## config.mk

```make
export PLATFORM = asap7
export DESIGN_NAME = mem_lsu
export DESIGN_NICKNAME = d
export VERILOG_FILES = /design/src/rtl/types_pkg.sv /design/src/rtl/mem_lsu_load_align.sv /design/src/rtl/mem_lsu.sv
export SDC_FILE = /design/constraint.sdc
export NUM_CORES = 1
export LEC_CHECK = 0
export BUFFER_PORTS_ARGS = -buffer_cell BUFx2_ASAP7_75t_R
export CAP_MARGIN = 20
export CORE_AREA = 1 1 14.8 18.5
export CORNER = TC
export CTS_BUF_LIST = BUFx2_ASAP7_75t_R
export DETAILED_ROUTE_END_ITERATION = 12
export DIE_AREA = 0 0 15.8 19.5
export PLACE_DENSITY = 0.69
export SYNTH_ARGS = -nofsm -noshare
export SYNTH_HDL_FRONTEND = slang
export SYNTH_SLANG_ARGS = --single-unit
```

## constraint.sdc

```tcl
# times in ps, capacitances in fF
create_clock -name clk -period 660 [get_ports clk]
set_input_delay 33 -clock clk [delete_from_list [all_inputs] [get_ports clk]]
set_output_delay 33 -clock clk [all_outputs]
set_load 1 [all_outputs]
```

## src/rtl/types_pkg.sv

```systemverilog
// Shared pipeline types for the MINA2000 core: operand encodings and LSU state.
package types;

  typedef logic [4:0] regaddr_t;

  typedef enum logic [1:0] {
    MEM_OP_NONE  = 2'd0,
    MEM_OP_LOAD  = 2'd1,
    MEM_OP_STORE = 2'd2
  } mem_op_e;

  typedef enum logic [1:0] {
    MEM_SIZE_BYTE = 2'd0,
    MEM_SIZE_HALF = 2'd1,
    MEM_SIZE_WORD = 2'd2
  } mem_size_e;

  typedef enum logic [1:0] {
    LSU_IDLE = 2'd0,
    LSU_REQ  = 2'd1,
    LSU_RSP  = 2'd2
  } lsu_state_e;

  function automatic logic is_misaligned(mem_size_e size, logic [1:0] off);
    case (size)
      MEM_SIZE_HALF: return off[0];
      MEM_SIZE_WORD: return off != 2'b00;
      default:       return 1'b0;
    endcase
  endfunction

endpackage

```

## src/rtl/mem_lsu_load_align.sv

```systemverilog
// Extracts the addressed byte/half/word from a bus read word and extends it.
module load_align
  import types::*;
(
  input  logic [31:0] rdata,
  input  logic [1:0]  off,
  input  mem_size_e   size,
  input  logic        sgn,
  output logic [31:0] result
);

  logic [31:0] shifted;

  always_comb begin
    shifted = rdata >> {off, 3'b000};
    case (size)
      MEM_SIZE_BYTE: result = {{24{sgn & shifted[7]}}, shifted[7:0]};
      MEM_SIZE_HALF: result = {{16{sgn & shifted[15]}}, shifted[15:0]};
      default:       result = shifted;
    endcase
  end

endmodule

```

## src/rtl/mem_lsu.sv

```systemverilog
// MEM-stage load/store unit: one bus transaction per load/store, stalls the
// pipeline until the response arrives and returns extended load data.
//
// state    | meaning
// LSU_IDLE | no transaction; a new op issues straight from the EX/MEM inputs
// LSU_REQ  | request pending on the bus, not yet accepted
// LSU_RSP  | request accepted, waiting for the completion pulse
module mem_lsu
  import types::*;
(
  input  logic        clk,
  input  logic        rst_n,
  input  mem_op_e     mem_op,
  input  mem_size_e   mem_size,
  input  logic        mem_signed,
  input  logic [31:0] addr,
  input  logic [31:0] store_data,
  input  regaddr_t    rd_addr,
  output logic        bus_req_valid,
  input  logic        bus_req_ready,
  output logic        bus_req_write,
  output logic [31:0] bus_req_addr,
  output logic [31:0] bus_req_wdata,
  output logic [3:0]  bus_req_be,
  input  logic        bus_rsp_valid,
  input  logic [31:0] bus_rsp_rdata,
  output logic        mem_stall,
  output logic        misaligned,
  output logic        load_valid,
  output logic [31:0] load_data,
  output regaddr_t    load_rd_addr
);

  lsu_state_e  state, state_nxt;
  logic        active;
  logic [3:0]  in_be;
  logic [31:0] in_wdata;

  mem_op_e     lat_op;
  mem_size_e   lat_size;
  logic        lat_signed;
  logic [1:0]  lat_off;
  logic [29:0] lat_waddr;
  regaddr_t    lat_rd;
  logic [3:0]  lat_be;
  logic [31:0] lat_wdata;
  logic [31:0] aligned;

  assign misaligned = (mem_op != MEM_OP_NONE) && is_misaligned(mem_size, addr[1:0]);
  assign active     = (mem_op != MEM_OP_NONE) && !misaligned;

  always_comb begin
    case (mem_size)
      MEM_SIZE_BYTE: begin
        in_be    = 4'b0001 << addr[1:0];
        in_wdata = {4{store_data[7:0]}};
      end
      MEM_SIZE_HALF: begin
        in_be    = 4'b0011 << {addr[1], 1'b0};
        in_wdata = {2{store_data[15:0]}};
      end
      default: begin
        in_be    = 4'b1111;
        in_wdata = store_data;
      end
    endcase
  end

  always_ff @(posedge clk or negedge rst_n) begin
    if (!rst_n) state <= LSU_IDLE;
    else        state <= state_nxt;
  end

  always_comb begin
    state_nxt = state;
    case (state)
      LSU_IDLE: if (active) state_nxt = bus_req_ready ? LSU_RSP : LSU_REQ;
      LSU_REQ:  if (bus_req_ready) state_nxt = LSU_RSP;
      LSU_RSP:  if (bus_rsp_valid) state_nxt = LSU_IDLE;
      default:  state_nxt = LSU_IDLE;
    endcase
  end

  always_comb begin
    bus_req_valid = 1'b0;
    mem_stall     = 1'b0;
    bus_req_write = lat_op == MEM_OP_STORE;
    bus_req_addr  = {lat_waddr, 2'b00};
    bus_req_wdata = lat_wdata;
    bus_req_be    = lat_be;
    case (state)
      LSU_IDLE: begin
        bus_req_valid = active;
        mem_stall     = active;
        bus_req_write = mem_op == MEM_OP_STORE;
        bus_req_addr  = {addr[31:2], 2'b00};
        bus_req_wdata = in_wdata;
        bus_req_be    = in_be;
      end
      LSU_REQ: begin
        bus_req_valid = 1'b1;
        mem_stall     = 1'b1;
      end
      LSU_RSP: mem_stall = !bus_rsp_valid;
      default: ;
    endcase
    // Nothing may leave the LSU while reset is held, whatever the inputs say.
    if (!rst_n) begin
      bus_req_valid = 1'b0;
      mem_stall     = 1'b0;
    end
  end

  always_ff @(posedge clk or negedge rst_n) begin
    if (!rst_n) begin
      lat_op     <= MEM_OP_NONE;
      lat_size   <= MEM_SIZE_BYTE;
      lat_signed <= 1'b0;
      lat_off    <= 2'b00;
      lat_waddr  <= '0;
      lat_rd     <= '0;
      lat_be     <= '0;
      lat_wdata  <= '0;
    end else if (state == LSU_IDLE && active) begin
      lat_op     <= mem_op;
      lat_size   <= mem_size;
      lat_signed <= mem_signed;
      lat_off    <= addr[1:0];
      lat_waddr  <= addr[31:2];
      lat_rd     <= rd_addr;
      lat_be     <= in_be;
      lat_wdata  <= in_wdata;
    end
  end

  load_align u_load_align (
    .rdata  (bus_rsp_rdata),
    .off    (lat_off),
    .size   (lat_size),
    .sgn    (lat_signed),
    .result (aligned)
  );

  always_ff @(posedge clk or negedge rst_n) begin
    if (!rst_n) begin
      load_valid   <= 1'b0;
      load_data    <= '0;
      load_rd_addr <= '0;
    end else begin
      load_valid <= 1'b0;
      if (state == LSU_RSP && bus_rsp_valid && lat_op == MEM_OP_LOAD) begin
        load_valid   <= 1'b1;
        load_data    <= aligned;
        load_rd_addr <= lat_rd;
      end
    end
  end

endmodule

```

## asap7_excerpts/config.mk

```make
# From asap7/config.mk (excerpt)
# The design's config.mk overrides what is set with ?=.
export DONT_USE_CELLS          = *x1p*_ASAP7* *xp*_ASAP7*
export DONT_USE_CELLS          += SDF* ICG*
export MIN_ROUTING_LAYER       ?= M2
export MIN_CLK_ROUTING_LAYER   ?= M4
export MAX_ROUTING_LAYER       ?= M7
```

## asap7_excerpts/tech.lef

```lef
# From asap7/lef/asap7_tech_1x_201209.lef (excerpt)
LAYER M2
  TYPE ROUTING ;
  DIRECTION HORIZONTAL ;
  WIDTH 0.018 ;
  PITCH 0.045 0.036 ;
END M2
LAYER M3
  TYPE ROUTING ;
  DIRECTION VERTICAL ;
  PITCH 0.036 ;
  WIDTH 0.018 ;
END M3
LAYER M4
  TYPE ROUTING ;
  DIRECTION HORIZONTAL ;
  PITCH 0.048 ;
  WIDTH 0.024 ;
END M4
LAYER M5
  TYPE ROUTING ;
  DIRECTION VERTICAL ;
  PITCH 0.048 ;
  WIDTH 0.024 ;
END M5
LAYER M6
  TYPE ROUTING ;
  DIRECTION HORIZONTAL ;
  PITCH 0.064 ;
  WIDTH 0.032 ;
END M6
LAYER M7
  TYPE ROUTING ;
  DIRECTION VERTICAL ;
  PITCH 0.064 ;
  WIDTH 0.032 ;
  TYPE ROUTING ;
  DIRECTION VERTICAL ;
END M7
# From asap7/lef/asap7sc7p5t_28_R_1x_220121a.lef (excerpt)
SITE asap7sc7p5t
  CLASS CORE ;
  SIZE 0.054 BY 0.270 ;
END asap7sc7p5t
```

## asap7_excerpts/setRC.tcl

```tcl
# From asap7/setRC.tcl (excerpt)
# kohm/um and fF/um, for estimates until the routed wires are extracted.
set_layer_rc -layer M2 -resistance 4.62311E-02 -capacitance 1.84542E-01
set_layer_rc -layer M3 -resistance 3.63251E-02 -capacitance 1.53955E-01
set_layer_rc -layer M4 -resistance 2.03083E-02 -capacitance 1.89434E-01
set_layer_rc -layer M5 -resistance 1.93005E-02 -capacitance 1.71593E-01
set_layer_rc -layer M6 -resistance 1.18619E-02 -capacitance 1.76146E-01
set_layer_rc -layer M7 -resistance 1.25311E-02 -capacitance 1.47030E-01
set_wire_rc -signal -resistance 3.23151E-02 -capacitance 1.73323E-01
set_wire_rc -clock -resistance 5.13971E-02 -capacitance 1.44549E-01
```

## asap7_excerpts/cells.lib

```liberty
/* Parts of the Liberty data used for synthesis and timing (excerpt, values as in the source). It
   holds, for a selection of cell families, the type with the most total area after synthesis (run
   1). It also covers part of the worst setup path after layout (run 1). Delay tables are given for
   some arcs of that path, cut to the rows and columns near its slews and loads. Units and nominal
   conditions, the same in each file, are given once. Everything else is left out. */
/* asap7/lib/NLDM/asap7sc7p5t_AO_RVT_TT_nldm_211120.lib.gz */
library (asap7sc7p5t_AO_RVT_TT_nldm_211120) {
  delay_model : table_lookup;
  capacitive_load_unit (1,ff);
  leakage_power_unit : "1pW";
  time_unit : "1ps";
  voltage_unit : "1V";
  nom_temperature : 25;
  nom_voltage : 0.7;
  operating_conditions (PVT_0P7V_25C) {
    process : 1;
    temperature : 25;
    voltage : 0.7;
  }
  cell (AO21x1_ASAP7_75t_R) {
    area : 0.08748;
    leakage_power () {
      value : 121.333;
    }
    pin (Y) {
      direction : output;
      function : "(A1 * A2) + (B)";
    }
    pin (A1) {
      direction : input;
      capacitance : 0.556025;
    }
    pin (A2) {
      direction : input;
      capacitance : 0.57002;
    }
    pin (B) {
      direction : input;
      capacitance : 0.570737;
    }
  }
}
/* asap7/lib/NLDM/asap7sc7p5t_INVBUF_RVT_TT_nldm_220122.lib.gz */
library (asap7sc7p5t_INVBUF_RVT_TT_nldm_211120) {
  lu_table_template (delay_template_7x7_x1) {
    variable_1 : input_net_transition;
    variable_2 : total_output_net_capacitance;
  }
  cell (BUFx3_ASAP7_75t_R) {
    area : 0.08748;
    pin (Y) {
      direction : output;
      function : "A";
      timing () {
        related_pin : "A";
        timing_sense : positive_unate;
        timing_type : combinational;
        cell_rise (delay_template_7x7_x1) {
          index_1 ("20, 40, 80");
          index_2 ("23.04, 46.08, 92.16");
          values ( \
            "50.1283, 80.6707, 141.619", \
            "55.5787, 85.9752, 146.954", \
            "62.842, 93.3083, 154.336" \
          );
        }
      }
    }
    pin (A) {
      direction : input;
      capacitance : 0.62959;
    }
  }
  cell (BUFx6f_ASAP7_75t_R) {
    area : 0.1458;
    pin (Y) {
      direction : output;
      function : "A";
      timing () {
        related_pin : "A";
        timing_sense : positive_unate;
        timing_type : combinational;
        cell_rise (delay_template_7x7_x1) {
          index_1 ("160, 320");
          index_2 ("46.08, 92.16, 184.32");
          values ( \
            "71.342, 102.21, 164.215", \
            "83.7605, 114.497, 176.085" \
          );
        }
      }
    }
    pin (A) {
      direction : input;
      capacitance : 1.20287;
    }
  }
}
/* asap7/lib/NLDM/asap7sc7p5t_OA_RVT_TT_nldm_211120.lib.gz */
library (asap7sc7p5t_OA_RVT_TT_nldm_211120) {
  lu_table_template (delay_template_7x7_x1) {
    variable_1 : input_net_transition;
    variable_2 : total_output_net_capacitance;
  }
  cell (OA21x2_ASAP7_75t_R) {
    area : 0.10206;
    leakage_power () {
      value : 177.822;
    }
    pin (Y) {
      direction : output;
      function : "(A1 * B) + (A2 * B)";
      timing () {
        related_pin : "A2";
        timing_sense : positive_unate;
        timing_type : combinational;
        cell_rise (delay_template_7x7_x1) {
          index_1 ("80, 160");
          index_2 ("1.44, 2.88");
          values ( \
            "37.5219, 41.3087", \
            "46.9983, 50.9958" \
          );
        }
      }
    }
    pin (A1) {
      direction : input;
      capacitance : 0.554684;
    }
    pin (A2) {
      direction : input;
      capacitance : 0.584891;
    }
    pin (B) {
      direction : input;
      capacitance : 0.572654;
    }
  }
}
/* asap7/lib/NLDM/asap7sc7p5t_SEQ_RVT_TT_nldm_220123.lib */
library (asap7sc7p5t_SEQ_RVT_TT_nldm_220123) {
  lu_table_template (delay_template_7x7) {
    variable_1 : input_net_transition;
    variable_2 : total_output_net_capacitance;
  }
  cell (DFFASRHQNx1_ASAP7_75t_R) {
    area : 0.37908;
    leakage_power () {
      value : 288.555;
    }
    pin (QN) {
      direction : output;
      function : "IQN";
      timing () {
        related_pin : "CLK";
        timing_sense : non_unate;
        timing_type : rising_edge;
        cell_fall (delay_template_7x7) {
          index_1 ("20, 40, 80");
          index_2 ("1.44, 2.88, 5.76");
          values ( \
            "63.2169, 72.3062, 85.7377", \
            "68.8819, 77.9739, 91.4094", \
            "77.1001, 86.1947, 99.6339" \
          );
        }
      }
    }
    pin (CLK) {
      direction : input;
      capacitance : 0.462899;
    }
    pin (D) {
      direction : input;
      capacitance : 0.561679;
    }
    pin (RESETN) {
      direction : input;
      capacitance : 0.73979;
    }
    pin (SETN) {
      direction : input;
      capacitance : 1.07945;
    }
    ff (IQN,IQNN) {
      clear : "!SETN";
      clocked_on : "CLK";
      next_state : "!D";
      preset : "!RESETN";
    }
  }
}
/* asap7/lib/NLDM/asap7sc7p5t_SIMPLE_RVT_TT_nldm_211120.lib.gz */
library (asap7sc7p5t_SIMPLE_RVT_TT_nldm_211120) {
  lu_table_template (delay_template_7x7_x1) {
    variable_1 : input_net_transition;
    variable_2 : total_output_net_capacitance;
  }
  cell (NAND2x1_ASAP7_75t_R) {
    area : 0.08748;
    pin (Y) {
      direction : output;
      function : "(!A) + (!B)";
      timing () {
        related_pin : "B";
        timing_sense : negative_unate;
        timing_type : combinational;
        cell_rise (delay_template_7x7_x1) {
          index_1 ("20, 40, 80, 160");
          index_2 ("0.72, 1.44");
          values ( \
            "13.3084, 16.7799", \
            "17.7759, 22.5123", \
            "24.1527, 30.6965", \
            "33.4962, 42.2914" \
          );
        }
      }
    }
    pin (A) {
      direction : input;
      capacitance : 0.990183;
    }
    pin (B) {
      direction : input;
      capacitance : 0.990331;
    }
  }
  cell (OR4x1_ASAP7_75t_R) {
    area : 0.10206;
    pin (Y) {
      direction : output;
      function : "(A) + (B) + (C) + (D)";
      timing () {
        related_pin : "D";
        timing_sense : positive_unate;
        timing_type : combinational;
        cell_rise (delay_template_7x7_x1) {
          index_1 ("40, 80, 160");
          index_2 ("5.76, 11.52, 23.04");
          values ( \
            "45.281, 68.1236, 113.616", \
            "51.7764, 74.6907, 120.206", \
            "60.3408, 83.4649, 128.824" \
          );
        }
      }
    }
    pin (A) {
      direction : input;
      capacitance : 0.596175;
    }
    pin (B) {
      direction : input;
      capacitance : 0.551855;
    }
    pin (C) {
      direction : input;
      capacitance : 0.547777;
    }
    pin (D) {
      direction : input;
      capacitance : 0.567232;
    }
  }
}
```

The excerpt's cells in the synthesized netlist (run 1)
{ "synth_cell_usage": {"columns": ["cell", "count", "total_area_um2"], "rows": [
  ["DFFASRHQNx1", 118, 44.731],
  ["AO21x1", 130, 11.372],
  ["OA21x2", 109, 11.125],
  ["NAND2x1", 113, 9.885],
  ["BUFx3", 15, 1.312],
  ["BUFx6f", 2, 0.292],
  ["OR4x1", 2, 0.204],
  ["other types (24)", 281, 24.261],
  ["all cells", 770, 103.183]
]} }

Slew, load and delay along the final worst setup path (run 1)
Loads are pin plus wire capacitance. Wire resistance can move a delay away from a plain table lookup.
{ "layout_launch": {"path_kind": "register to register", "launch_clock_arrival_ps": 80.3} }
{ "layout_arcs": {"columns": ["cell", "arc", "edge_in_out", "wire_delay_in_ps", "input_slew_ps", "load_cap_fF", "cell_delay_ps"], "rows": [
  ["DFFASRHQNx1", "CLK -> QN", "rise -> fall", 0.0, 31.1, 4.01, 80.6],
  ["NAND2x1", "B -> Y", "fall -> rise", 0.2, 47.1, 0.83, 19.6],
  ["BUFx3", "A -> Y", "rise -> rise", 0.1, 20.8, 37.73, 61.3],
  ["OR4x1", "D -> Y", "rise -> rise", 16.4, 134.9, 21.63, 118.7],
  ["BUFx6f", "A -> Y", "rise -> rise", 3.0, 203.7, 54.51, 70.6],
  ["OA21x2", "A2 -> Y", "rise -> rise", 18.7, 111.4, 0.59, 38.9],
  ["BUFx2", "A -> Y", "rise -> rise", 0.0, 11.7, 0.74, 17.9]
]} }
{ "layout_path_end": {"arrival_time_ps": 526.4, "required_ps": 726.3, "setup_slack_ps": 199.9} }

==> results of run 1 <==
[routing by layer]
| layer | vias to the layer above | share of wire | global-route usage |
|---|---|---|---|
| M1 | 3390 | - | - |
| M2 | 4734 | 0.34 | 0.214 |
| M3 | 535 | 0.52 | 0.224 |
| M4 | 131 | 0.098 | 0.0359 |
| M5 | 0 | 0.045 | 0.0345 |
| M6 | 0 | 0 | 0 |
| M7 | - | 0 | 0 |
[cells by family (layout without fill, tap and decap cells)]
logic type | after synthesis | after routing | synth area share
xor gates and xnor gates | 1 | 1 | 0.00155
buffers and inverters | 107 | 486 | 0.0667
other | 2 | 120 | 0.000848
DFF | 118 | 118 | 0.434
and+or+nand+nor | 272 | 272 | 0.241
AOI/OAI and AO/OA | 270 | 270 | 0.257
[layout make-up]
class                   instances  area (µm²)
inverters                      54        2.42
multi-input cells             543        51.5
clock buffers                  18        1.31
well taps                     128        3.73
repair buffers                402        29.6
flip-flops and latches        118        44.7
fillers                      1309        98.6
tie cells                     120        5.25
clock inverters                12       0.831
[state kept, by name (all words and copies together) (netlist names)]
name and flops:
lat_op 2, lat_rd 5, lat_wdata 32, lat_waddr 30
state 2, lat_signed 1, lat_off 2, lat_size 2
load_rd_addr 5, load_valid 1, lat_be 4, load_data 32
[through the flow]
stage | instances | setup WS [ps] | utilization | power [mW] | area, µm²
2_1_floorplan | 888 | 378 | - | 0.750 | 108
3_3_place_gp | 1188 | 228 | 0.522 | 0.870 | 124
3_5_place_dp | 1188 | 224 | 0.522 | 0.874 | 124
4_1_cts | 1369 | 214 | 0.578 | 1.02 | 137
5_1_grt | 1395 | 191 | 0.586 | 1.06 | 139
6_report | 1395 | 200 | 0.586 | 1.02 | 139
[power by group]
part | leakage (nW) | switching, mW | internal [mW]
Sequential | 21.4 | 0.0687 | 0.320
Combinational | 76.4 | 0.225 | 0.293
Clock | 2.07 | 0.0815 | 0.0334
Total | 99.8 | 0.375 | 0.646
[critical path: cells and delay by family, from the launching register on]
kind | cells | cell delay (ps)
AOI/OAI and AO/OA | 1 | 39
buffers and inverters | 3 | 150
DFF | 1 | 81
and+or+nand+nor | 2 | 138
[how the worst min path moves through the flow]
stage / from / to / slack, ps
2_1_floorplan: rst_n / lat_be[0]$_DFFE_PN0P_ / 12
3_3_place_gp: rst_n / load_rd_addr[2]$_DFFE_PN0P_ / 47
3_5_place_dp: rst_n / load_valid$_DFF_PN0_ / 46
4_1_cts: addr[27] / lat_waddr[25]$_DFFE_PN0P_ / 0.03
5_1_grt: bus_rsp_rdata[21] / load_data[13]$_DFFE_PN0P_ / 0.6
6_report: bus_rsp_rdata[21] / load_data[13]$_DFFE_PN0P_ / 9
[placed cells by master, fill, tap and decap left out, types with 10 or more instances in the layout]
cell type,n
OA21x2_ASAP7_75t_R,109
AO21x1_ASAP7_75t_R,130
DFFASRHQNx1_ASAP7_75t_R,118
INVx1_ASAP7_75t_R,51
NAND2x1_ASAP7_75t_R,113
AND2x2_ASAP7_75t_R,53
BUFx2_ASAP7_75t_R,411
OR2x6_ASAP7_75t_R,10
AND3x1_ASAP7_75t_R,21
OR2x2_ASAP7_75t_R,13
TIEHIx1_ASAP7_75t_R,118
NOR2x1_ASAP7_75t_R,53
==> Implementation_results.wiki, run 1 <==
{| class="wikitable"
! Metric !! Value
|-
| Run status || complete, no violations
|-
| RePlAce Congestion || 0.583
|-
| Cells traversed along the worst timing path || NAND2x1 -> BUFx3 -> OR4x1 -> BUFx6f -> OA21x2 -> BUFx2
|-
| PostCTS Resize Cnt || 0
|-
| Final wirelength || 2.66 mm
|-
| Launching point of the worst reg2reg path || state[0]$_DFFE_PN0P_
|-
| Maximum level of the CTS H-tree || 4
|-
| Leading area contributor after synthesis || DFFASRHQNx1_ASAP7_75t_R
|-
| Top cells by count, synth || 130 x AO21x1_ASAP7_75t_R, 118 x DFFASRHQNx1_ASAP7_75t_R, 113 x NAND2x1_ASAP7_75t_R
|-
| Sum of negative setup slack || 0 ps
|-
| IO Pins || between 200 and 250
|-
| Worst clock skew || 5.86 ps
|-
| Period utilization || 0.697
|-
| Wire length the detailed router placed on M2 || 903 µm
|-
| Synth Area per Inst || 0.134 µm²
|-
| Peak Freq || 2170 MHz
|-
| Buffers inserted during post-CTS setup optimization || 0
|-
| Arrival time at the worst endpoint || 526 ps
|-
| Final ANT Viol Nets || 0
|-
| Cell at the slowest stage of the critical path || OR4x1_ASAP7_75t_R
|-
| Kind of end point of the critical path || register
|-
| Via count || 8790
|-
| Final setup vio count || 0
|-
| Post-synth cell types || 31
|-
| Net count reported at finish || 1366
|-
| Worst hold path depth || 5
|-
| Yosys top cell area share || 0.434
|-
| Total length of routed M3 wires || 1.37 mm
|-
| Max Buffers Root-to-Sink || 2
|-
| Clock tree from TritonCTS || built
|-
| YS warnings || 1
|-
| Routed via count divided by cell count || about 6.3
|-
| Worst-case register-to-register setup slack || 200 ps
|-
| Maximum number of pins on one net before global-route repair || 95
|-
| Number of optimization iterations in the first detailed-route pass || 4
|-
| Post-synthesis register bit count || between 100 and 150
|-
| Clock insertion delay at the later pin of the skew report || 80 ps
|-
| Total core area || 238 µm²
|-
| Proportion of layout cells with a drive suffix above 1 || 0.499
|-
| Global route overflow || 0
|-
| Headroom to the max-slew limit || 0.0717
|-
| Worst Path Max Fanout || 60
|-
| Number of hold buffers added after CTS || 151
|-
| Avg WL per Cell || 1.91 µm
|-
| Final critical path time including I/O delays and setup || 460 ps
|-
| DP HPWL || 1.81 mm
|-
| Cells after synthesis || between 700 and 800
|-
| Required time of the critical path || 726 ps
|-
| Worst setup path endpoint || lat_waddr[1]$_DFFE_PN0P_
|-
| Area growth from synthesis to layout || 35.1%
|-
| Most common cell in the synthesized netlist || AO21x1_ASAP7_75t_R
|-
| Cell Rows || 64
|-
| Total number of clock tree sinks || 118
|-
| GRT Overall Usage || 0.104
|-
| Worst setup path startpoint || state[0]$_DFFE_PN0P_
|-
| Mapped cell area || 103 µm²
|-
| Initial core utilization || 0.434
|-
| Die X-Extent || 15.8 µm
|-
| Peak supply drop || 1760 µV
|-
| Ys flop type || DFFASRHQNx1_ASAP7_75t_R
|-
| Clock transition at path regs || approximately 35 ps
|-
| Cell at the root of the clock tree || BUFx2_ASAP7_75t_R
|-
| Post-route worst hold slack || between 8 and 9 ps
|-
| Type of the tightest min-delay check || in -> reg
|-
| Post-detailed-route DRC marker count || 0
|-
| Critical path class || reg -> reg
|-
| Via count of the first global-routing pass || between 8k and 9k
|-
| Global-route wire length before repair || roughly 4.1 mm
|-
| Iteration-0 DRC Markers || about 170
|-
| Logic depth of the worst register-to-register path || 6
|-
| Setup crit start kind || register
|-
| Max_cap viols || 0
|-
| Async set-or-reset flop fraction in the synthesized netlist || 1.00
|-
| Main area contributors after synthesis || DFFASRHQNx1_ASAP7_75t_R 43%, AO21x1_ASAP7_75t_R 11%, OA21x2_ASAP7_75t_R 11%
|-
| Number of hold-slack violations in the final timing report || 0
|-
| Delay contributed by the slowest stage of the critical path || 119 ps
|-
| Worst r2r dst || lat_waddr[1]$_DFFE_PN0P_
|-
| Register area share after synthesis || 0.434
|-
| Clock buffer count from CTS || 17
|-
| Number of port buffers || 217
|-
| Unrepaired setup endpoints after global routing || false
|-
| Total count of max-transition violations in the final report || 0
|-
| Total leakage power || around 100 nW
|-
| M4 Wirelength || about 260 µm
|-
| Die Footprint || 308 µm²
|-
| Power density cells || 7330 nW/µm²
|-
| Diode count || 0
|-
| Vertical die dimension || roughly 20 µm
|-
| Worst slew pin tran || 297 ps
|}
Power figures use the tool's default switching activity.
==> run 2, diff against run 1 <==
- ABC_AREA: not set -> 1
- CORE_AREA: 1 1 14.8 18.5 -> 1 1 15.7 19.6
- DIE_AREA: 0 0 15.8 19.5 -> 0 0 16.7 20.6
- PLACE_DENSITY: 0.69 -> 0.68
- clock period: 660 -> 445 ps (I/O delays scaled with it)
==> Implementation_results.wiki, run 2 <==
{| class="wikitable"
! Metric !! Value
|-
| Max Buffers Root-to-Sink || 2 (unchanged)
|-
| Final wirelength || 3.12 mm (+17%)
|-
| Mapped cell area || 117 µm² (+13%)
|-
| Net count reported at finish || 1698 (+24%)
|-
| Avg WL per Cell || 1.80 µm (-5.6%)
|-
| Leading area contributor after synthesis || DFFASRHQNx1_ASAP7_75t_R
|-
| Required time of the critical path || 423 ps (-304 ps)
|-
| Routed via count divided by cell count || 6.13 (-2.7%)
|-
| Launching point of the worst reg2reg path || state[1]$_DFFE_PN0P_
|-
| Buffers inserted during post-CTS setup optimization || 0 (unchanged)
|-
| Final ANT Viol Nets || 0 (unchanged)
|-
| Setup crit start kind || register
|-
| Proportion of layout cells with a drive suffix above 1 || 0.433 (-0.0660)
|-
| Global route overflow || 0 (unchanged)
|-
| Main area contributors after synthesis || DFFASRHQNx1_ASAP7_75t_R 38%, NAND2x1_ASAP7_75t_R 16%, AO21x1_ASAP7_75t_R 7.3%
|-
| Clock buffer count from CTS || 17 (unchanged)
|-
| Peak Freq || 2530 MHz
|-
| Post-synth cell types || 23 (-26%)
|-
| Iteration-0 DRC Markers || 221 (+32%)
|-
| Cell Rows || 68 (+6.3%)
|-
| Synth Area per Inst || 0.121 µm² (-9.4%)
|-
| Post-synthesis register bit count || 118 (unchanged)
|-
| Register area share after synthesis || 0.383 (-0.0502)
|-
| Yosys top cell area share || 0.383 (-0.0502)
|-
| Clock tree from TritonCTS || built
|-
| Maximum level of the CTS H-tree || 4 (unchanged)
|-
| Power density cells || 13000 nW/µm² (+77%)
|-
| GRT Overall Usage || 0.109 (+0.00481)
|-
| Number of hold buffers added after CTS || 286 (+89%)
|-
| Cell at the root of the clock tree || BUFx2_ASAP7_75t_R
|-
| Commonest cells after routing, fill and taps aside || 549 x BUFx2_ASAP7_75t_R, 214 x NAND2x1_ASAP7_75t_R, 140 x INVx1_ASAP7_75t_R, 118 x DFFASRHQNx1_ASAP7_75t_R, 118 x TIEHIx1_ASAP7_75t_R
|-
| Run status || complete, no violations
|-
| Number of hold-slack violations in the final timing report || 0 (unchanged)
|-
| Die X-Extent || 16.7 µm (+5.7%)
|-
| Largest registers ranked by flip-flop count || lat_wdata: 32 flops, load_data: 32 flops, lat_waddr: 30 flops
|-
| Clock transition at path regs || 35 ps (about the same)
|-
| Kind of end point of the critical path || primary output
|-
| Critical path class || reg -> out
|-
| Diode count || 0 (unchanged)
|-
| Global-route wire length before repair || 4.87 mm (+18%)
|-
| Cells after synthesis || 961 (+25%)
|-
| Post-detailed-route DRC marker count || 0 (unchanged)
|-
| Max_cap viols || 0 (unchanged)
|-
| Most common cell after layout, fill and taps aside || BUFx2_ASAP7_75t_R
|-
| Total number of clock tree sinks || 118 (unchanged)
|-
| Top cells by count, synth || 214 x NAND2x1_ASAP7_75t_R, 141 x INVx1_ASAP7_75t_R, 118 x DFFASRHQNx1_ASAP7_75t_R
|-
| Ys flop type || DFFASRHQNx1_ASAP7_75t_R
|-
| RePlAce Congestion || 0.584 (+0.19%)
|-
| Type of the tightest min-delay check || in -> async
|-
| Area growth from synthesis to layout || 39.8%
|-
| Arrival time at the worst endpoint || 373 ps (-154 ps)
|-
| Number of optimization iterations in the first detailed-route pass || 3 (-1)
|-
| Total core area || 269 µm² (+13%)
|-
| Final critical path time including I/O delays and setup || 395 ps
|-
| Clock insertion delay at the later pin of the skew report || 82 ps (+2 ps)
|-
| Period utilization || 0.887
|-
| Die Footprint || 344 µm² (+12%)
|-
| DP HPWL || 2.07 mm (+14%)
|-
| Worst-case register-to-register setup slack || 86 ps (-113 ps)
|-
| Worst clock skew || 7.77 ps (+1.92 ps)
|-
| Most common cell in the synthesized netlist || NAND2x1_ASAP7_75t_R
|-
| Final instance area || 163 µm² (+17%)
|-
| Sum of negative setup slack || 0 ps (unchanged)
|-
| Total count of max-transition violations in the final report || 0 (unchanged)
|-
| Vertical die dimension || 20.6 µm (+5.6%)
|-
| Placed Cells incl. Taps || 1391 (+17%)
|-
| Non-filler instance count after layout || 1735 (+24%)
|-
| Dpl cell area || 138 µm² (+11%)
|-
| Number of port buffers || 217 (unchanged)
|-
| Unrepaired setup endpoints after global routing || false
|-
| Worst Path Max Fanout || 36 (-40%)
|-
| Via count of the first global-routing pass || 10.0k (+21%)
|-
| Worst r2r dst || load_data[0]$_DFFE_PN0P_
|-
| Async set-or-reset flop fraction in the synthesized netlist || 1.00 (unchanged)
|-
| YS warnings || 1 (unchanged)
|-
| IO Pins || 220 (unchanged)
|-
| Headroom to the max-slew limit || 0.459 (+0.387)
|-
| Total leakage power || 115 nW (+15%)
|-
| Worst Slack Setup Final || 50.2 ps (-150 ps)
|-
| Worst setup path startpoint || state[0]$_DFFE_PN0P_
|-
| Initial core utilization || 0.434 (+0.000698)
|-
| Worst slack after detailed placement || 116 ps (-108 ps)
|-
| Maximum number of pins on one net before global-route repair || 55 (-42%)
|-
| Worst slew pin tran || 173 ps (-124 ps)
|-
| Peak supply drop || 3530 µV (+100%)
|-
| Logic depth of the worst register-to-register path || 9 (+3)
|-
| Via count || 10.6k (+21%)
|-
| Final setup vio count || 0 (unchanged)
|-
| PostCTS Resize Cnt || 0 (unchanged)
|}
==> run 2: cell count changes in the layout (fill, tap and decap cells not counted), sizes merged, moves of 31 or more <==
| cell | before | now |
|---|---|---|
| BUF | 420 | 569 |
| NAND2 | 114 | 215 |
| INV | 66 | 152 |
| OA21 | 109 | 23 |
| AOI21 | 4 | 53 |
| OAI21 | 1 | 41 |
| AND3 | 21 | 58 |
| AO21 | 130 | 97 |
| AND2 | 54 | 85 |
==> run 2: layer usage <==
layer | routed length (µm) | track usage | vias up
M5 | 103 | 0.0277 | 0
M4 | 341 | 0.0362 | 117
M7 | 0 | 0 | -
M6 | 0 | 0 | 0
M1 | - | - | 4121
M2 | 989 | 0.220 | 5663
M3 | 1690 | 0.243 | 732
==> run 2: cells by family after synthesis <==
kind of cell | count (synthesis) | synth area share
compound gates | 224 | 0.201
flops | 118 | 0.383
other cells | 2 | 0.000750
xor+xnor | 1 | 0.00150
simple gates | 415 | 0.313
buf+inv | 201 | 0.0998
==> run 2: worst max path at each step <==
stage                                 to  slack (ps)  cells past startpoint
2_1_floorplan  load_data[17]$_DFFE_PN0P_         151                      7
3_3_place_gp                   mem_stall         121                      8
3_5_place_dp                   mem_stall         116                      8
4_1_cts                bus_req_wdata[11]          46                      6
5_1_grt                bus_req_wdata[12]          27                      6
6_report               bus_req_wdata[12]          50                      6
==> run 2: per-stage QoR <==
step | utilization | hold slack, ps | power, mW
final | 0.607 | 5.28 | 2.12
after global routing | 0.607 | 0.145 | 2.21
after detailed placement | 0.514 | 43.5 | 1.83
after global placement | 0.514 | 43.6 | 1.82
after floorplan | - | 1.09 | 1.55
after CTS | 0.600 | -8.91 | 2.12
==> run 2: power by group <==
part	switching (mW)	internal, mW	leakage (nW)
Combinational	0.724	0.636	92.1
Sequential	0.0663	0.522	20.6
Clock	0.120	0.0511	2.06
Total	0.910	1.21	115
==> run 2: layout make-up <==
type | count | area, µm²
clock inverters | 11 | 0.758
flip-flops and latches | 118 | 44.7
clock buffers | 19 | 1.39
tie cells | 120 | 5.25
fillers | 1467 | 106
inverters | 141 | 6.18
multi-input cells | 640 | 60.2
repair buffers | 550 | 40.7
well taps | 136 | 3.97
==> run 2: worst max-delay path, stage by stage (launching register included) <==
cell and delay, ps:
DFFASRHQNx1_ASAP7_75t_R 65, BUFx3_ASAP7_75t_R 39, NAND2x1_ASAP7_75t_R 43, INVx2_ASAP7_75t_R 19
BUFx3_ASAP7_75t_R 56, AO21x1_ASAP7_75t_R 40, BUFx2_ASAP7_75t_R 22
